[config.mk]
export PLATFORM = ihp-sg13g2
export DESIGN_NAME = pic_bus_ctrl
export DESIGN_NICKNAME = d
export VERILOG_FILES = /design/src/rtl/pic_pkg.sv /design/src/rtl/pic_strobe_sync.sv /design/src/rtl/pic_bus_ctrl.sv
export SDC_FILE = /design/constraint.sdc
export NUM_CORES = 1
export LEC_CHECK = 0
export BUFFER_PORTS_ARGS = -buffer_cell sg13g2_buf_2
export CAP_MARGIN = 20
export CELL_PAD_IN_SITES_DETAIL_PLACEMENT = 1
export CELL_PAD_IN_SITES_GLOBAL_PLACEMENT = 1
export CORE_MARGIN = 25
export CORE_UTILIZATION = 44
export DETAILED_ROUTE_END_ITERATION = 12
export PLACE_DENSITY = 0.93
export SETUP_SLACK_MARGIN = 0.1
export SYNTH_ARGS = -nofsm -noshare
export SYNTH_HDL_FRONTEND = slang
export SYNTH_SLANG_ARGS = --single-unit
export TNS_END_PERCENT = 10
[constraint.sdc]
create_clock -name CLK -period 1.3 [get_ports CLK]
set_clock_uncertainty 0.05 [all_clocks]
set_input_delay 0.13 -clock CLK [delete_from_list [all_inputs] [get_ports CLK]]
set_output_delay 0.13 -clock CLK [all_outputs]
set_load 0.02 [all_outputs]
[src/rtl/pic_pkg.sv]
// Shared types and bit positions for the PIC bus controller.
// FSM states, ICW/OCW field positions and read-select encoding.
package pic_pkg;

  typedef enum logic [2:0] {
    S_UNINIT,
    S_WAIT_ICW2,
    S_WAIT_ICW3,
    S_WAIT_ICW4,
    S_READY
  } pic_state_e;

  typedef enum logic {
    RD_IRR = 1'b0,
    RD_ISR = 1'b1
  } rd_sel_e;

  // ICW1 fields
  localparam int ICW_FLAG_BIT = 4;
  localparam int LTIM_BIT     = 3;
  localparam int SNGL_BIT     = 1;
  localparam int IC4_BIT      = 0;
  // ICW4 fields
  localparam int SFNM_BIT     = 4;
  localparam int AEOI_BIT     = 1;
  // OCW3 fields
  localparam int OCW3_BIT     = 3;
  localparam int SMM_EN_BIT   = 6;
  localparam int SMM_BIT      = 5;
  localparam int POLL_BIT     = 2;
  localparam int RSEL_EN_BIT  = 1;
  localparam int RSEL_BIT     = 0;

endpackage

[src/rtl/pic_strobe_sync.sv]
// Synchroniser for one asynchronous active-low strobe plus edge detect.
// Ports: clk, rst_n, strobe_n in; sync_n, rise, fall out.
module pic_strobe_sync #(
  parameter int   STAGES = 2,
  parameter logic INIT   = 1'b1
) (
  input  logic clk,
  input  logic rst_n,
  input  logic strobe_n,
  output logic sync_n,
  output logic rise,
  output logic fall
);

  logic [STAGES-1:0] chain;
  logic              prev;

  always_ff @(posedge clk or negedge rst_n) begin
    if (!rst_n) begin
      chain <= {STAGES{INIT}};
      prev  <= INIT;
    end else begin
      chain <= {chain[STAGES-2:0], strobe_n};
      prev  <= chain[STAGES-1];
    end
  end

  assign sync_n = chain[STAGES-1];
  assign rise   = sync_n & ~prev;
  assign fall   = ~sync_n & prev;

endmodule

[src/rtl/pic_bus_ctrl.sv]
// 8259A-style CPU bus front end: strobe sync, ICW init FSM, OCW regs, read mux.
// Ports: CPU bus (CS_N/RD_N/WR_N/A0/DIN/DOUT), priority-block status in, control regs out.
module pic_bus_ctrl
  import pic_pkg::*;
#(
  parameter int NUM_IRQ     = 8,
  parameter int SYNC_STAGES = 2
) (
  input  logic               CLK,
  input  logic               RST_N,
  input  logic               CS_N,
  input  logic               RD_N,
  input  logic               WR_N,
  input  logic               A0,
  input  logic [7:0]         DIN,
  input  logic [NUM_IRQ-1:0] IRR,
  input  logic [NUM_IRQ-1:0] ISR,
  input  logic               INT_PEND,
  input  logic [2:0]         PRIO_LVL,
  output logic [7:0]         DOUT,
  output logic               DOUT_EN,
  output logic               INIT_DONE,
  output logic               LTIM,
  output logic               SNGL,
  output logic [4:0]         VEC_BASE,
  output logic [7:0]         ICW3_VAL,
  output logic               AEOI,
  output logic               SFNM,
  output logic [NUM_IRQ-1:0] IMR,
  output logic               SMM,
  output logic               OCW2_STB,
  output logic [7:0]         OCW2_CMD,
  output logic               POLL_ACK
);

  logic rd_s, rd_rise, rd_fall;
  logic wr_s, wr_rise, wr_fall;

  pic_strobe_sync #(.STAGES(SYNC_STAGES), .INIT(1'b1)) u_rd (
    .clk      (CLK),
    .rst_n    (RST_N),
    .strobe_n (RD_N),
    .sync_n   (rd_s),
    .rise     (rd_rise),
    .fall     (rd_fall)
  );

  // Held "asserted" through reset so a strobe still low when reset
  // releases never produces a fall edge and is never captured.
  pic_strobe_sync #(.STAGES(SYNC_STAGES), .INIT(1'b0)) u_wr (
    .clk      (CLK),
    .rst_n    (RST_N),
    .strobe_n (WR_N),
    .sync_n   (wr_s),
    .rise     (wr_rise),
    .fall     (wr_fall)
  );

  pic_state_e state_q, state_d;
  rd_sel_e    rd_sel;
  logic       poll_req;
  logic       ic4;
  logic       in_wr, cap_valid, cap_a0;
  logic [7:0] cap_d;
  logic       cmt, cmt_a0;
  logic [7:0] cmt_d;
  logic       in_rd;

  // Write capture: sampled every cycle of a selected strobe,
  // committed one cycle after the synced rising edge.
  always_ff @(posedge CLK or negedge RST_N) begin
    if (!RST_N) begin
      in_wr     <= 1'b0;
      cap_valid <= 1'b0;
      cap_a0    <= 1'b0;
      cap_d     <= 8'h00;
      cmt       <= 1'b0;
      cmt_a0    <= 1'b0;
      cmt_d     <= 8'h00;
    end else begin
      cmt <= wr_rise & cap_valid;
      if (wr_fall) in_wr <= 1'b1;
      if (!wr_s && !CS_N && (in_wr || wr_fall)) begin
        cap_valid <= 1'b1;
        cap_a0    <= A0;
        cap_d     <= DIN;
      end
      if (wr_rise) begin
        in_wr     <= 1'b0;
        cap_valid <= 1'b0;
        cmt_a0    <= cap_a0;
        cmt_d     <= cap_d;
      end
    end
  end

  logic is_icw1, ready;
  logic ld_icw2, ld_icw3, ld_icw4;
  logic ocw1, ocw2, ocw3;

  assign ready   = (state_q == S_READY);
  assign is_icw1 = cmt & ~cmt_a0 & cmt_d[ICW_FLAG_BIT];
  assign ld_icw2 = cmt & cmt_a0 & (state_q == S_WAIT_ICW2);
  assign ld_icw3 = cmt & cmt_a0 & (state_q == S_WAIT_ICW3);
  assign ld_icw4 = cmt & cmt_a0 & (state_q == S_WAIT_ICW4);
  assign ocw1    = cmt & ready & cmt_a0;
  assign ocw2    = cmt & ready & ~cmt_a0 & ~cmt_d[ICW_FLAG_BIT] & ~cmt_d[OCW3_BIT];
  assign ocw3    = cmt & ready & ~cmt_a0 & ~cmt_d[ICW_FLAG_BIT] & cmt_d[OCW3_BIT];

  always_comb begin
    state_d = state_q;
    unique case (1'b1)
      is_icw1: state_d = S_WAIT_ICW2;
      ld_icw2: begin
        if (!SNGL)    state_d = S_WAIT_ICW3;
        else if (ic4) state_d = S_WAIT_ICW4;
        else          state_d = S_READY;
      end
      ld_icw3: state_d = ic4 ? S_WAIT_ICW4 : S_READY;
      ld_icw4: state_d = S_READY;
      default: state_d = state_q;
    endcase
  end

  always_ff @(posedge CLK or negedge RST_N) begin
    if (!RST_N) state_q <= S_UNINIT;
    else        state_q <= state_d;
  end

  assign INIT_DONE = ready;

  logic poll_done;
  assign poll_done = rd_rise & in_rd & ~CS_N & ~A0 & poll_req;

  always_ff @(posedge CLK or negedge RST_N) begin
    if (!RST_N) begin
      LTIM     <= 1'b0;
      SNGL     <= 1'b0;
      ic4      <= 1'b0;
      VEC_BASE <= 5'h00;
      ICW3_VAL <= 8'h00;
      AEOI     <= 1'b0;
      SFNM     <= 1'b0;
      IMR      <= '0;
      SMM      <= 1'b0;
      OCW2_STB <= 1'b0;
      OCW2_CMD <= 8'h00;
      POLL_ACK <= 1'b0;
      poll_req <= 1'b0;
      rd_sel   <= RD_IRR;
      in_rd    <= 1'b0;
    end else begin
      OCW2_STB <= ocw2;
      POLL_ACK <= poll_done;
      if (rd_fall) in_rd <= 1'b1;
      if (rd_rise) in_rd <= 1'b0;
      if (poll_done) poll_req <= 1'b0;
      if (is_icw1) begin
        LTIM     <= cmt_d[LTIM_BIT];
        SNGL     <= cmt_d[SNGL_BIT];
        ic4      <= cmt_d[IC4_BIT];
        IMR      <= '0;
        SMM      <= 1'b0;
        AEOI     <= 1'b0;
        SFNM     <= 1'b0;
        poll_req <= 1'b0;
        rd_sel   <= RD_IRR;
      end
      if (ld_icw2) VEC_BASE <= cmt_d[7:3];
      if (ld_icw3) ICW3_VAL <= cmt_d;
      if (ld_icw4) begin
        AEOI <= cmt_d[AEOI_BIT];
        SFNM <= cmt_d[SFNM_BIT];
      end
      if (ocw1) IMR <= cmt_d[NUM_IRQ-1:0];
      if (ocw2) OCW2_CMD <= cmt_d;
      if (ocw3) begin
        if (cmt_d[RSEL_EN_BIT]) rd_sel <= rd_sel_e'(cmt_d[RSEL_BIT]);
        if (cmt_d[SMM_EN_BIT])  SMM <= cmt_d[SMM_BIT];
        if (cmt_d[POLL_BIT])    poll_req <= 1'b1;
      end
    end
  end

  logic [7:0] rd_mux;

  always_comb begin
    rd_mux = 8'h00;
    if (A0)
      rd_mux = 8'(IMR);
    else if (poll_req)
      rd_mux = {INT_PEND, 4'b0000, PRIO_LVL};
    else if (rd_sel == RD_ISR)
      rd_mux = 8'(ISR);
    else
      rd_mux = 8'(IRR);
  end

  assign DOUT_EN = ~rd_s & ~CS_N;

  always_ff @(posedge CLK or negedge RST_N) begin
    if (!RST_N) DOUT <= 8'h00;
    else        DOUT <= DOUT_EN ? rd_mux : 8'h00;
  end

endmodule
Yosys cells after proc, flatten, opt, wreduce, memory -nomap -nowiden. Index checks and enable logic that the tools add are counted.

Input port bits: 34. Output and inout port bits: 46. Bits in registers: 78.

Eq/ne operators: 4. Reduce and logical (&&, ||, !) cells: 11. Bitwise operators: 31. Muxes and demuxes: 28.

Operator list (count): $mux W8 (6); $and A1 B1 Y1 (22); $mux W1 (19); $pmux W3 S4 (1); $reduce_bool A2 Y1 (5); $not A1 Y1 (9); $eq A3 B2 Y1 const B (2); $mux W3 (2); $reduce_bool A4 Y1 (1); $eq A3 B1 Y1 const B (1); $eq A3 B3 Y1 const B (1); $logic_and A1 B1 Y1 (2); $logic_not A1 Y1 (2); $logic_or A1 B1 Y1 (1).

Depth between registers and ports, before layout. Gate-level depths: netlist of the first run.

Depth after elaboration: 10. Gate-level depth with buffers: 7. Gate-level depth less buffers: 4.

Cells and area by module. Synthesis of the first run repeated with hierarchy kept, for this count alone.

Cell total of the unflattened synthesis: 278. Area, all modules: 5951.0 um^2.

By module, submodules not included: pic_bus_ctrl (times used 1, cells each 266, area each 5602.6 um^2); pic_strobe_sync (u_rd) (times used 1, cells each 7, area each 183.3 um^2); pic_strobe_sync (u_wr) (times used 1, cells each 5, area each 165.1 um^2).

Worst setup path after synthesis of the first run. Ideal clock, no wire load.

Kind: flip-flop to flip-flop. From: register state_q[0]. To: register OCW2_CMD[0]. Period minus slack after synthesis: 1.140 ns. Buffers on the path: 1. Required time: 1.128 ns. Library setup time: 0.122 ns. Arrival: 0.968 ns. Slack: 0.160 ns. Cell stages (with the launch flop): 6. Path through: dfrbpq_1 > buf_16 > nor2_2 > nand4_1 > nor2_2 > mux2_1.

Longest elaborated chain between the ends: 5.

RTL lines: start: declaration (RTL line pic_bus_ctrl.sv:59) `pic_state_e state_q, state_d;`; start signal: assignment (RTL line pic_bus_ctrl.sv:127) `else state_q <= state_d;`; $eq A3 B3 Y1 (RTL line pic_bus_ctrl.sv:101) `assign ready = (state_q == S_READY);`; $and A1 B1 Y1 (4 in series) (RTL line pic_bus_ctrl.sv:107) `assign ocw2 = cmt & ready & ~cmt_a0 & ~cmt_d[ICW_FLAG_BIT] & ~cmt_d[OCW3_BIT];`; via ocw2 (RTL line pic_bus_ctrl.sv:99) `logic ocw1, ocw2, ocw3;`; end signal: assignment (RTL line pic_bus_ctrl.sv:176) `if (ocw2) OCW2_CMD <= cmt_d;`; end: declaration (RTL line pic_bus_ctrl.sv:32) `output logic [7:0] OCW2_CMD,`.

The timed path passes the listed nets, and every way through them passes these cells. A chain may end at the register's enable or synchronous reset.

Worst setup path in the final report of the first run.
From: register state_q[1]. To: register OCW2_CMD[2].

Same word-level chain as after synthesis.

==> results of run 1 <==
[how the worst max path moves through the flow]
stage	to	cells past startpoint	startpoint
after floorplan	OCW2_CMD[0]	5	state_q[0]
after global placement	OCW2_CMD[0]	4	cmt
after detailed placement	OCW2_CMD[1]	4	cmt
after CTS	IMR[2]	4	state_q[1]
after global routing	OCW2_CMD[2]	6	state_q[1]
final	OCW2_CMD[2]	6	state_q[1]
[area by class of cell]
| cell class | instances | area share [%] |
|---|---|---|
| flip-flops and latches | 78 | 50.75 |
| multi-input cells | 169 | 25.19 |
| repair buffers | 134 | 17.27 |
| clock inverters | 2 | 0.1445 |
| inverters | 20 | 1.445 |
| clock buffers | 17 | 5.202 |
[per-stage QoR]
stage          total power [mW]  instance area (µm²)  cells
2_1_floorplan             4.715                 5935    277
4_1_cts                   6.743                 7492    418
3_5_place_dp              5.172                 6822    383
3_3_place_gp              5.102                 6822    383
6_report                  6.729                 7533    420
5_1_grt                   6.986                 7533    420
[registers in the layout (all words and copies together) (netlist names), 2 cells and up]
name / cells
state_q: 3
cap_d: 8
u_wr.chain: 2
IMR: 8
u_rd.chain: 2
ICW3_VAL: 8
OCW2_CMD: 8
DOUT: 8
VEC_BASE: 5
cmt_d: 8
[power breakdown]
| part | total, mW | internal [mW] | switching, mW |
|---|---|---|---|
| logic | 1.07 | 0.468 | 0.600 |
| registers | 4.11 | 3.86 | 0.251 |
| clock network | 1.55 | 0.931 | 0.617 |
[synthesized netlist by cell type, drive strengths merged]
master and count:
a21o 1, a21oi 16, a22oi 6, and2 6
buf 10, dfrbpq 78, inv 20, mux2 41
nand2 20, nand2b 9, nand3 8, nand3b 1
nand4 2, nor2 16, nor2b 4, nor3 6
nor4 1, o21ai 29, or2 2, xnor2 1
[cell families after synthesis]
group	count (synthesis)	share of synthesized area, %
DFF	78	64.39
xor gates and xnor gates	1	0.2446
buffers and inverters	30	3.822
and+or+nand+nor	75	10.82
muxes	41	12.53
AOI/OAI and AO/OA	52	8.190
[layer usage]
layer   global-route usage, %  routed length (µm)
Metal3                  9.759                5207
Metal4                 0.1917                 706
Metal2                  18.74                8070
Metal5                      0                   0
[timing repair]
action,in CTS,in global routing
setup endpoints to repair,16,36
endpoints found under the hold margin,17,0
setup buffers,2,2
resized for setup,0,5
pin swaps,2,0
hold buffers,14,0
gates cloned,0,0
[worst min-delay path, delay by kind of cell]
kind,cells,cell delay (ns)
compound gates,3,0.15
buf+inv,2,0.09
==> out/results.tsv, run 1 <==
stage	metric	value	unit
clocking	cts_buffer_depth	2	
timing	tightest_slew	0.2391	ns
worst_hold_path	whs_endpoint	DOUT[7]	
placement	io_buffer_count	79	
floorplan	start_util	45.24	%
critical_path	cp_common_cell	nor2_2	
drt	avgRoutedWirePerCell	33.30	µm
status	violations	fanout limit	
clocking	cts_tree	built	
placement	dp_hpwl	10.20	mm
final_layout	n_antenna_cell	0	
grt	grt_max_degree	17	
grt	grt_pass1_wl	21.24	mm
worst_hold_path	hold_depth	5	
drt	drt-initial-drc-count	132	
placement	place_ws	0.001248	ns
floorplan	core	13120	µm²
critical_path	endpoint_kind	register	
timing	rsz0062_at_grt	true	
synthesis	synth_area_leader_cell	dfrbpq_1	
job	drv_cap	0	
synthesis	synth_top_area_share	64.39	%
critical_path	crit_type	register to register	
timing	hold_violations	0	
final_layout	layout_common_cells	buf_2, dfrbpq_1, mux2_1, o21ai_1, buf_1	
critical_path	critical_path_arrival	1.33	ns
synthesis	yosys-top-cells-area	dfrbpq_1, mux2_1, o21ai_1	
floorplan	die-area	27600	µm²
drt	dr.pass1.iters	4	
timing	drv_fanout	1	
power_and_ir_drop	p_leak	355.9	nW
timing	period_minus_slack	1.170	ns
critical_path	worstReg2RegEnd	OCW2_CMD[2]	
floorplan	die_h	166.1	µm
timing	setup_ws	0.1301	ns
critical_path	r2r_start	state_q[1]	
critical_path	start_kind	register	
final_layout	fin_util	57.43	%
timing	finalSetupViolations	0	
timing	drv_slew	0	
drt	route.detailed.drc	0	
critical_path	path_cells	nor2_2, nand4_1, buf_4, nor2_2, buf_8, mux2_1	
critical_path	critical_path.max_stage_delay	0.24	ns
final_layout	fin_nets	454	
clocking	clkSinkCount	78	
drt	totalWireLength	13.98	mm
grt	grt.total_usage	6.909	%
clocking	h-tree-depth	4	
power_and_ir_drop	peakVddDrop	0.009416	V
synthesis	avgSynthCellArea	21.43	µm²
timing	setup_tns	0	ns
clocking	clock_latency	0.33	ns
timing	slew_headroom	90.46	%
drt	ant_nets	0	
synthesis	syn_inst	277	
critical_path	cpLargestDelayFamily	simple AND/OR/NAND/NOR gates	
floorplan	rows	30	
grt	grt-ovfl-total	0	
timing	holdWs	0.03297	ns
clocking	cts_buffers	17	
synthesis	synth_nets	311	
critical_path	ff2ff_path_depth	6	
final_layout	multi_input_area	1898	µm²
floorplan	num_tap_cells	0	
synthesis	synth.cell_area	5935	µm²
placement	place.gp.congestion	0.5122	
critical_path	r2r_slack	0.13	ns
timing	clock.fmax	854.7	MHz
critical_path	cp.required	1.46	ns
drt	num_vias	2626	
final_layout	area_growth	26.93	%
clocking	clk_pin_slew	0.04	ns
final_layout	fillers	829	
final_layout	ff_latch_area	3823	µm²
synthesis	yosys.cell_types.count	25	
grt	antenna_found_initial	0	
synthesis	yosys_register_bits	78	
critical_path	path_max_fanout	7	
synthesis	ys_seq_area_share	64.39	%
final_layout	drive_gt1_share	27.38	%
floorplan	io_pins	80	
floorplan	die_w	166.1	µm
synthesis	yosys_warnings	1	
clocking	cts_root_buffer	buf_4	
critical_path	critPathBufInv	2	
power_and_ir_drop	power_density	893.2	nW/µm²
final_layout	layout_commonest_cell	buf_2	
worst_hold_path	hold_start	INT_PEND	
status	status	finished with violations	
critical_path	slowest_stage	dfrbpq_1	
worst_hold_path	hold_path.class	primary input to register	
drt	viasPerCell	6.252	
grt	grt_pass1_vias	2788	
timing	min_period_over_period	90.00	%
No activity file was read; power rests on OpenSTA's default activity.
==> run 2, diff against run 1 <==
--- a/config.mk
+++ b/config.mk
@@ -12,9 +12,11 @@
 export CORE_MARGIN = 25
 export CORE_UTILIZATION = 44
 export DETAILED_ROUTE_END_ITERATION = 12
+export GPL_TIMING_DRIVEN = 0
 export PLACE_DENSITY = 0.93
 export SETUP_SLACK_MARGIN = 0.1
 export SYNTH_ARGS = -nofsm -noshare
 export SYNTH_HDL_FRONTEND = slang
+export SYNTH_HIERARCHICAL = 1
 export SYNTH_SLANG_ARGS = --single-unit
 export TNS_END_PERCENT = 10
==> run 2 against run 1 <==
  * Sequential power shrank 2%
  * The flow finishes with violations (fanout limit, setup timing)
  * Maximum frequency shrank 11%
  * Sequential cell count is the same
  * Global-route usage grew 0.27 points
  * Final area grew 5.5%
  * Highest routed layer unchanged
  * Clock power is essentially flat
  * First-iteration DRC count grew 52%
  * Largest power group unchanged
  * Critical path depth grew 7
  * Register-to-register slack lost 0.15 ns
  * Via count grew 6.1%
  * Power grew 0.76%
  * Sequential share of layout area shrank 2.6 points
==> out/results.tsv, run 2 <==
stage	metric	value	unit	change
synthesis	yosysMostFrequentCell	dfrbpq_1		
status	violations	fanout limit, setup timing		
placement	place_ws	-0.2742	ns	-0.2755 ns
job	drv_cap	0		unchanged
worst_hold_path	hold_start	CS_N		
final_layout	area_growth	33.60	%	
clocking	clk_pin_slew	0.04	ns	about the same
drt	dr.pass1.iters	4		unchanged
placement	place.gp.congestion	0.5638		+10%
floorplan	core	13120	µm²	unchanged
power_and_ir_drop	peakVddDrop	0.007355	V	-22%
clocking	cts_buffers	17		unchanged
grt	grt_max_degree	17		unchanged
drt	metal2Wirelength	8.403	mm	+4.1%
clocking	clkSinkCount	78		unchanged
floorplan	die-area	27660	µm²	+0.19%
power_and_ir_drop	p_leak	340.8	nW	-4.2%
critical_path	worstReg2RegEnd	state_q[2]		
worst_hold_path	hold_path.class	primary input to register		
critical_path	path_max_fanout	5		-2
final_layout	layout_commonest_cell	buf_2		
synthesis	synth_compound_area_share	7.649	%	-0.54 points
clocking	cts_buffer_depth	2		unchanged
timing	period_minus_slack	1.318	ns	+0.1482 ns
final_layout	layout_common_cells	buf_2, dfrbpq_1, mux2_1, buf_1, o21ai_1		
synthesis	synth.area.mux_share	12.50	%	-0.034 points
synthesis	syn_inst	278		+0.36%
drt	route.detailed.drc	0		unchanged
drt	avgRoutedWirePerCell	35.26	µm	+5.9%
critical_path	ff2ff_path_depth	13		+7
timing	slew_headroom	89.47	%	-0.99 points
final_layout	fillers	790		-4.7%
synthesis	yosys_warnings	5		+4
synthesis	ys.flop_type	dfrbpq_1		
final_layout	fin_nets	469		+3.3%
final_layout	fin_area	7951	µm²	+5.5%
power_and_ir_drop	internal_power	5.318	mW	+1.1%
timing	drv_slew	0		unchanged
clocking	cts_tree	built		
critical_path	r2r_slack	-0.02	ns	-0.15 ns
synthesis	synth.cell_area	5951	µm²	+0.28%
synthesis	synthSimpleGateAreaFrac	11.43	%	+0.61 points
final_layout	n_antenna_cell	0		unchanged
timing	hold_violations	0		unchanged
synthesis	yosys_register_bits	78		unchanged
synthesis	synth_commonest_cells	dfrbpq_1, mux2_1, o21ai_1, nand2_1, inv_1		
clocking	cts_root_buffer	buf_4		
grt	grt_pass1_vias	2815		+0.97%
synthesis	synth_top_area_share	64.21	%	-0.18 points
status	status	finished with violations		
floorplan	start_util	45.37	%	+0.12 points
timing	min_period_over_period	101.4	%	+11 points
grt	grt_pass1_wl	21.82	mm	+2.7%
floorplan	die_h	166.3	µm	about the same
timing	setup_ws	-0.01819	ns	-0.1482 ns
critical_path	r2r_start	state_q[0]		
grt	grt.total_usage	7.182	%	+0.27 points
drt	viasPerCell	6.402		+2.4%
synthesis	synth_area_leader_cell	dfrbpq_1		
final_layout	fin_util	60.61	%	+3.2 points
final_layout	drive_gt1_share	32.41	%	+5.0 points
timing	clock.fmax	758.6	MHz	-11%
power_and_ir_drop	switching_share	21.55	%	-0.25 points
placement	dpl_cell_area	6864	µm²	+0.61%
placement	io_buffer_count	79		unchanged
floorplan	io_pins	80		unchanged
synthesis	synth_comb_area_leader	multiplexers		
critical_path	crit_type	register to register		
synthesis	yosys-top-cells-area	dfrbpq_1, mux2_1, o21ai_1		
synthesis	synth-xor-area-share	0.2439	%	-0.00067 points
timing	rsz0062_at_grt	true		
power_and_ir_drop	combPwrFrac	17.7	%	+1.8 points
grt	antenna_found_initial	0		unchanged
placement	dp_hpwl	10.45	mm	+2.4%
drt	routed.top_layer	Metal4		
timing	drv_fanout	1		unchanged
drt	ant_nets	0		unchanged
drt	totalWireLength	15.34	mm	+9.7%
floorplan	die_w	166.3	µm	about the same
timing	tightest_slew	0.2641	ns	+0.02491 ns
drt	wl_metal4	761	µm	+7.8%
drt	drt-initial-drc-count	200		+52%
drt	wl_metal3	6.174	mm	+19%
synthesis	ys_seq_area_share	64.21	%	-0.18 points
power_and_ir_drop	power.switching	1.461	mW	-0.41%
critical_path	crit_path_start	state_q[0]		
grt	grt-ovfl-total	0		unchanged
critical_path	endpoint_kind	register		
critical_path	critical_path_arrival	1.48	ns	+0.15 ns
clocking	h-tree-depth	4		unchanged
power_and_ir_drop	pwr-share-seq	59.2	%	-1.9 points
critical_path	cp.required	1.47	ns	about the same
power_and_ir_drop	pwr-share-clk	23.1	%	about the same
synthesis	yosys.cell_types.count	25		unchanged
power_and_ir_drop	power_density	852.8	nW/µm²	-4.5%
drt	num_vias	2785		+6.1%
timing	finalSetupViolations	3		+3
power_and_ir_drop	power.total	6.780	mW	+0.76%
floorplan	rows	30		unchanged
floorplan	num_tap_cells	0		unchanged
synthesis	avgSynthCellArea	21.41	µm²	about the same
critical_path	cp-endpoint	state_q[2]		
clocking	clock_latency	0.34	ns	about the same
critical_path	start_kind	register		
synthesis	synth_nets	312		+0.32%
## run 2: cell types whose count changed in the layout (fill, tap and decap cells not counted), sizes merged, moves of 2 or more
cell,delta
buf,+18
nand2b,-4
nor2,+3
nor2b,+3
dlygate4sd3,-2
or3,+2
## run 2: how the worst min path moves through the flow
stage	endpoint	cells after the start
2_1_floorplan	u_wr/chain[0]	0
3_3_place_gp	u_rd/chain[1]	0
3_5_place_dp	u_wr/chain[1]	0
4_1_cts	DOUT[7]	5
5_1_grt	POLL_ACK	3
6_report	POLL_ACK	3
## run 2: layout make-up
cell class / instances / area, µm² / share of cell area, %
flip-flops and latches: 78 / 3825 / 48.11
inverters: 19 / 103.4 / 1.301
plain buffers: 12 / 159.7 / 2.008
multi-input cells: 169 / 1943 / 24.44
clock buffers: 17 / 391.9 / 4.929
clock inverters: 2 / 10.89 / 0.1369
repair buffers: 138 / 1517 / 19.08
## run 2: worst max-delay path, cell delays in order (launching register included)
cell and delay, ns:
dfrbpq_2 0.20, buf_16 0.08, buf_16 0.07, nor2_2 0.08, buf_1 0.10, buf_2 0.07, buf_2 0.08, buf_2 0.08
buf_2 0.08, buf_8 0.07, buf_8 0.06, a21oi_2 0.06, nor2_2 0.08, a21oi_2 0.04
## run 2: kinds of logic (layout without fill, tap and decap cells)
family,count (synthesis),in the layout
mux,41,41
flops,78,78
compound gates,49,49
simple gates,78,78
buf+inv,31,188
xor+xnor,1,1
## run 2: repair_timing
item / in CTS / in global routing
gates resized for setup: 18 / 38
setup endpoints to repair: 40 / 45
pin swaps: 5 / 4
endpoints found under the hold margin: 11 / 1
hold buffers: 11 / 1
setup buffers: 13 / 7
## run 2: metal layers
metal   vias up  track usage, %
Metal1     1327               -
Metal2     1351           19.01
Metal3      107           10.43
Metal4        0          0.2865
Metal5        -               0
## run 2: power by group through the flow
stage          sequential [mW]  combinational [mW]  clock [mW]
2_1_floorplan             4.08               0.477           0
3_3_place_gp              4.01               0.902           0
3_5_place_dp              4.03               0.979           0
4_1_cts                   4.00                1.06        1.57
5_1_grt                   4.05                1.30        1.69
6_report                  4.01                1.20        1.56
## run 2: stage by stage
stage	std cells	hold WS, ns	setup TNS (ns)
4_1_cts	427	0.001935	0
2_1_floorplan	278	0.1122	0
6_report	435	0.008565	-0.02854
3_3_place_gp	357	0.1357	-2.987
3_5_place_dp	384	0.1363	-4.495
5_1_grt	435	-0.0001718	-0.3630
==> run 3, diff against run 2 <==
--- a/config.mk
+++ b/config.mk
@@ -10,10 +10,10 @@
 export CELL_PAD_IN_SITES_DETAIL_PLACEMENT = 1
 export CELL_PAD_IN_SITES_GLOBAL_PLACEMENT = 1
 export CORE_MARGIN = 25
-export CORE_UTILIZATION = 44
+export CORE_UTILIZATION = 47
 export DETAILED_ROUTE_END_ITERATION = 12
 export GPL_TIMING_DRIVEN = 0
-export PLACE_DENSITY = 0.93
+export PLACE_DENSITY = 0.95
 export SETUP_SLACK_MARGIN = 0.1
 export SYNTH_ARGS = -nofsm -noshare
 export SYNTH_HDL_FRONTEND = slang
==> constraint.sdc (replaced) <==
create_clock -name CLK -period 1.6 [get_ports CLK]
set_clock_uncertainty 0.05 [all_clocks]
set_input_delay 0.16 -clock CLK [delete_from_list [all_inputs] [get_ports CLK]]
set_output_delay 0.16 -clock CLK [all_outputs]
set_load 0.02 [all_outputs]
==> run 3 against run 2 <==
  * The run ends with fanout limit unresolved
  * Clock-buffer cell count did not move
  * Core utilization rose by 0.23 points
  * Via count fell by 6.9%
  * Maximum frequency fell by 13%
  * Non-clock buffer count fell by 21
  * Sequential cell count did not move
  * Clock power fell by 19%
==> out/results.tsv, run 3 (same netlist as run 2, synthesis figures left out) <==
stage	metric	value	unit	change
timing	rsz0062_at_grt	true		
final_layout	fin_util	60.84	%	+0.23 points
floorplan	rows	29		-3.3%
critical_path	critical_path_arrival	1.68	ns	+0.20 ns
timing	slew_headroom	83.78	%	-5.7 points
drt	avgRoutedWirePerCell	33.50	µm	-5.0%
worst_hold_path	hold_depth	4		+1
floorplan	die-area	26410	µm²	-4.5%
timing	drv_fanout	1		unchanged
drt	viasPerCell	6.266		-2.1%
worst_hold_path	whs_endpoint	DOUT[0]		
timing	setup_tns	0	ns	+0.02854 ns
power_and_ir_drop	peakVddDrop	0.008371	V	+14%
timing	clock.fmax	659.1	MHz	-13%
clocking	h-tree-depth	4		unchanged
power_and_ir_drop	power_density	714.2	nW/µm²	-16%
placement	place.gp.congestion	0.5914		+4.9%
critical_path	endpoint_kind	register		
placement	io_buffer_count	79		unchanged
final_layout	drive_gt1_share	26.33	%	-6.1 points
timing	period_minus_slack	1.517	ns	+0.1991 ns
timing	hold_violations	0		unchanged
floorplan	io_pins	80		unchanged
critical_path	r2r_start	cmt_a0		
drt	totalWireLength	13.87	mm	-9.6%
critical_path	crit_type	register to register		
job	drv_cap	0		unchanged
drt	num_vias	2594		-6.9%
drt	route.detailed.drc	0		unchanged
floorplan	die_h	162.5	µm	-2.3%
critical_path	path_max_fanout	8		+3
final_layout	layout_common_cells	buf_2, dfrbpq_1, mux2_1, buf_1, o21ai_1		
clocking	cts_root_buffer	buf_4		
clocking	clkSinkCount	78		unchanged
final_layout	fillers	763		-3.4%
clocking	clk_pin_slew	0.03	ns	about the same
status	status	finished with violations		
power_and_ir_drop	power.total	5.327	mW	-21%
drt	drt-initial-drc-count	156		-22%
worst_hold_path	hold_start	A0		
grt	grt_pass1_wl	20.58	mm	-5.7%
timing	finalSetupViolations	0		-3
placement	dp_hpwl	10.53	mm	+0.74%
clocking	cts_buffers	17		unchanged
worst_hold_path	hold_path.class	primary input to register		
floorplan	die_w	162.5	µm	-2.3%
critical_path	worstReg2RegEnd	IMR[4]		
timing	drv_slew	0		unchanged
final_layout	fin_nets	448		-4.5%
timing	min_period_over_period	94.83	%	-6.6 points
drt	dr.pass1.iters	4		unchanged
critical_path	cp.required	1.76	ns	+0.29 ns
final_layout	area_growth	25.34	%	
critical_path	start_kind	register		
timing	holdWs	0.02763	ns	+0.01907 ns
grt	antenna_found_initial	0		unchanged
critical_path	ff2ff_path_depth	9		-4
final_layout	n_antenna_cell	0		unchanged
critical_path	r2r_slack	0.08	ns	+0.10 ns
final_layout	layout_commonest_cell	buf_2		
status	violations	fanout limit		
floorplan	start_util	48.54	%	+3.2 points
floorplan	num_tap_cells	0		unchanged
grt	grt_max_degree	17		unchanged
clocking	cts_buffer_depth	2		unchanged
drt	ant_nets	0		unchanged
clocking	clock_latency	0.33	ns	about the same
clocking	cts_tree	built		
grt	grt-ovfl-total	0		unchanged
timing	tightest_slew	0.4067	ns	+0.1427 ns
grt	grt.total_usage	7.216	%	+0.035 points
grt	grt_pass1_vias	2697		-4.2%
power_and_ir_drop	p_leak	308.7	nW	-9.4%
floorplan	core	12260	µm²	-6.5%
## run 3: area by class of cell
class / instances / area, µm² / share of cell area, %
buffer: 12 / 134.3 / 1.800
timing repair buffer: 117 / 1103 / 14.79
clock inverter: 2 / 10.89 / 0.1459
multi-input combinational: 169 / 1894 / 25.40
sequential: 78 / 3821 / 51.23
inverter: 19 / 103.4 / 1.387
clock buffer: 17 / 391.9 / 5.254
## run 3: worst max-delay path by stage
stage | startpoint | to | slack (ns) | cells after the start
3_3_place_gp | RST_N | ICW3_VAL[7] | 0.23 | 1
5_1_grt | cmt_a0 | SNGL | 0.002 | 9
2_1_floorplan | state_q[0] | OCW2_CMD[0] | 0.47 | 5
4_1_cts | cmt_a0 | ICW3_VAL[3] | 0.1 | 6
6_report | cmt_a0 | IMR[4] | 0.08 | 9
3_5_place_dp | state_q[0] | OCW2_CMD[6] | -0.03 | 7
## run 3: worst max-delay path, cell delays in order (launching register included)
cell	delay, ns
dfrbpq_1	0.17
buf_4	0.09
buf_1	0.17
nor2b_2	0.07
nand2_1	0.09
buf_1	0.19
buf_1	0.13
buf_1	0.21
nand3_1	0.16
o21ai_1	0.06
## run 3: power breakdown
part	internal, mW	total [mW]	switching [mW]
sequential	3.08	3.26	0.177
clock	0.756	1.26	0.499
combinational	0.378	0.816	0.438
## run 3: what timing repair did
item	4_1_cts	5_1_grt
gates cloned	0	0
pin swaps	1	1
resized for setup	1	2
setup buffers	1	1
hold buffers	10	0
hold endpoints to repair	10	0
endpoints found under the setup margin	7	27
## run 3: stage by stage
stage | instance area (µm²) | cells | worst slack (ns)
5_1_grt | 7459 | 414 | 0.002374
6_report | 7459 | 414 | 0.08273
4_1_cts | 7432 | 413 | 0.09615
3_5_place_dp | 6857 | 383 | -0.03304
3_3_place_gp | 6668 | 357 | 0.2309
2_1_floorplan | 5951 | 278 | 0.4714
## run 3: routing by layer
| metal | vias up | GRT usage (%) | routed length (µm) |
|---|---|---|---|
| Metal4 | 3 | 0.05168 | 301 |
| Metal2 | 1232 | 19.24 | 7738 |
| Metal3 | 67 | 10.57 | 5812 |
| Metal5 | - | 0 | 14 |
| Metal1 | 1292 | - | - |
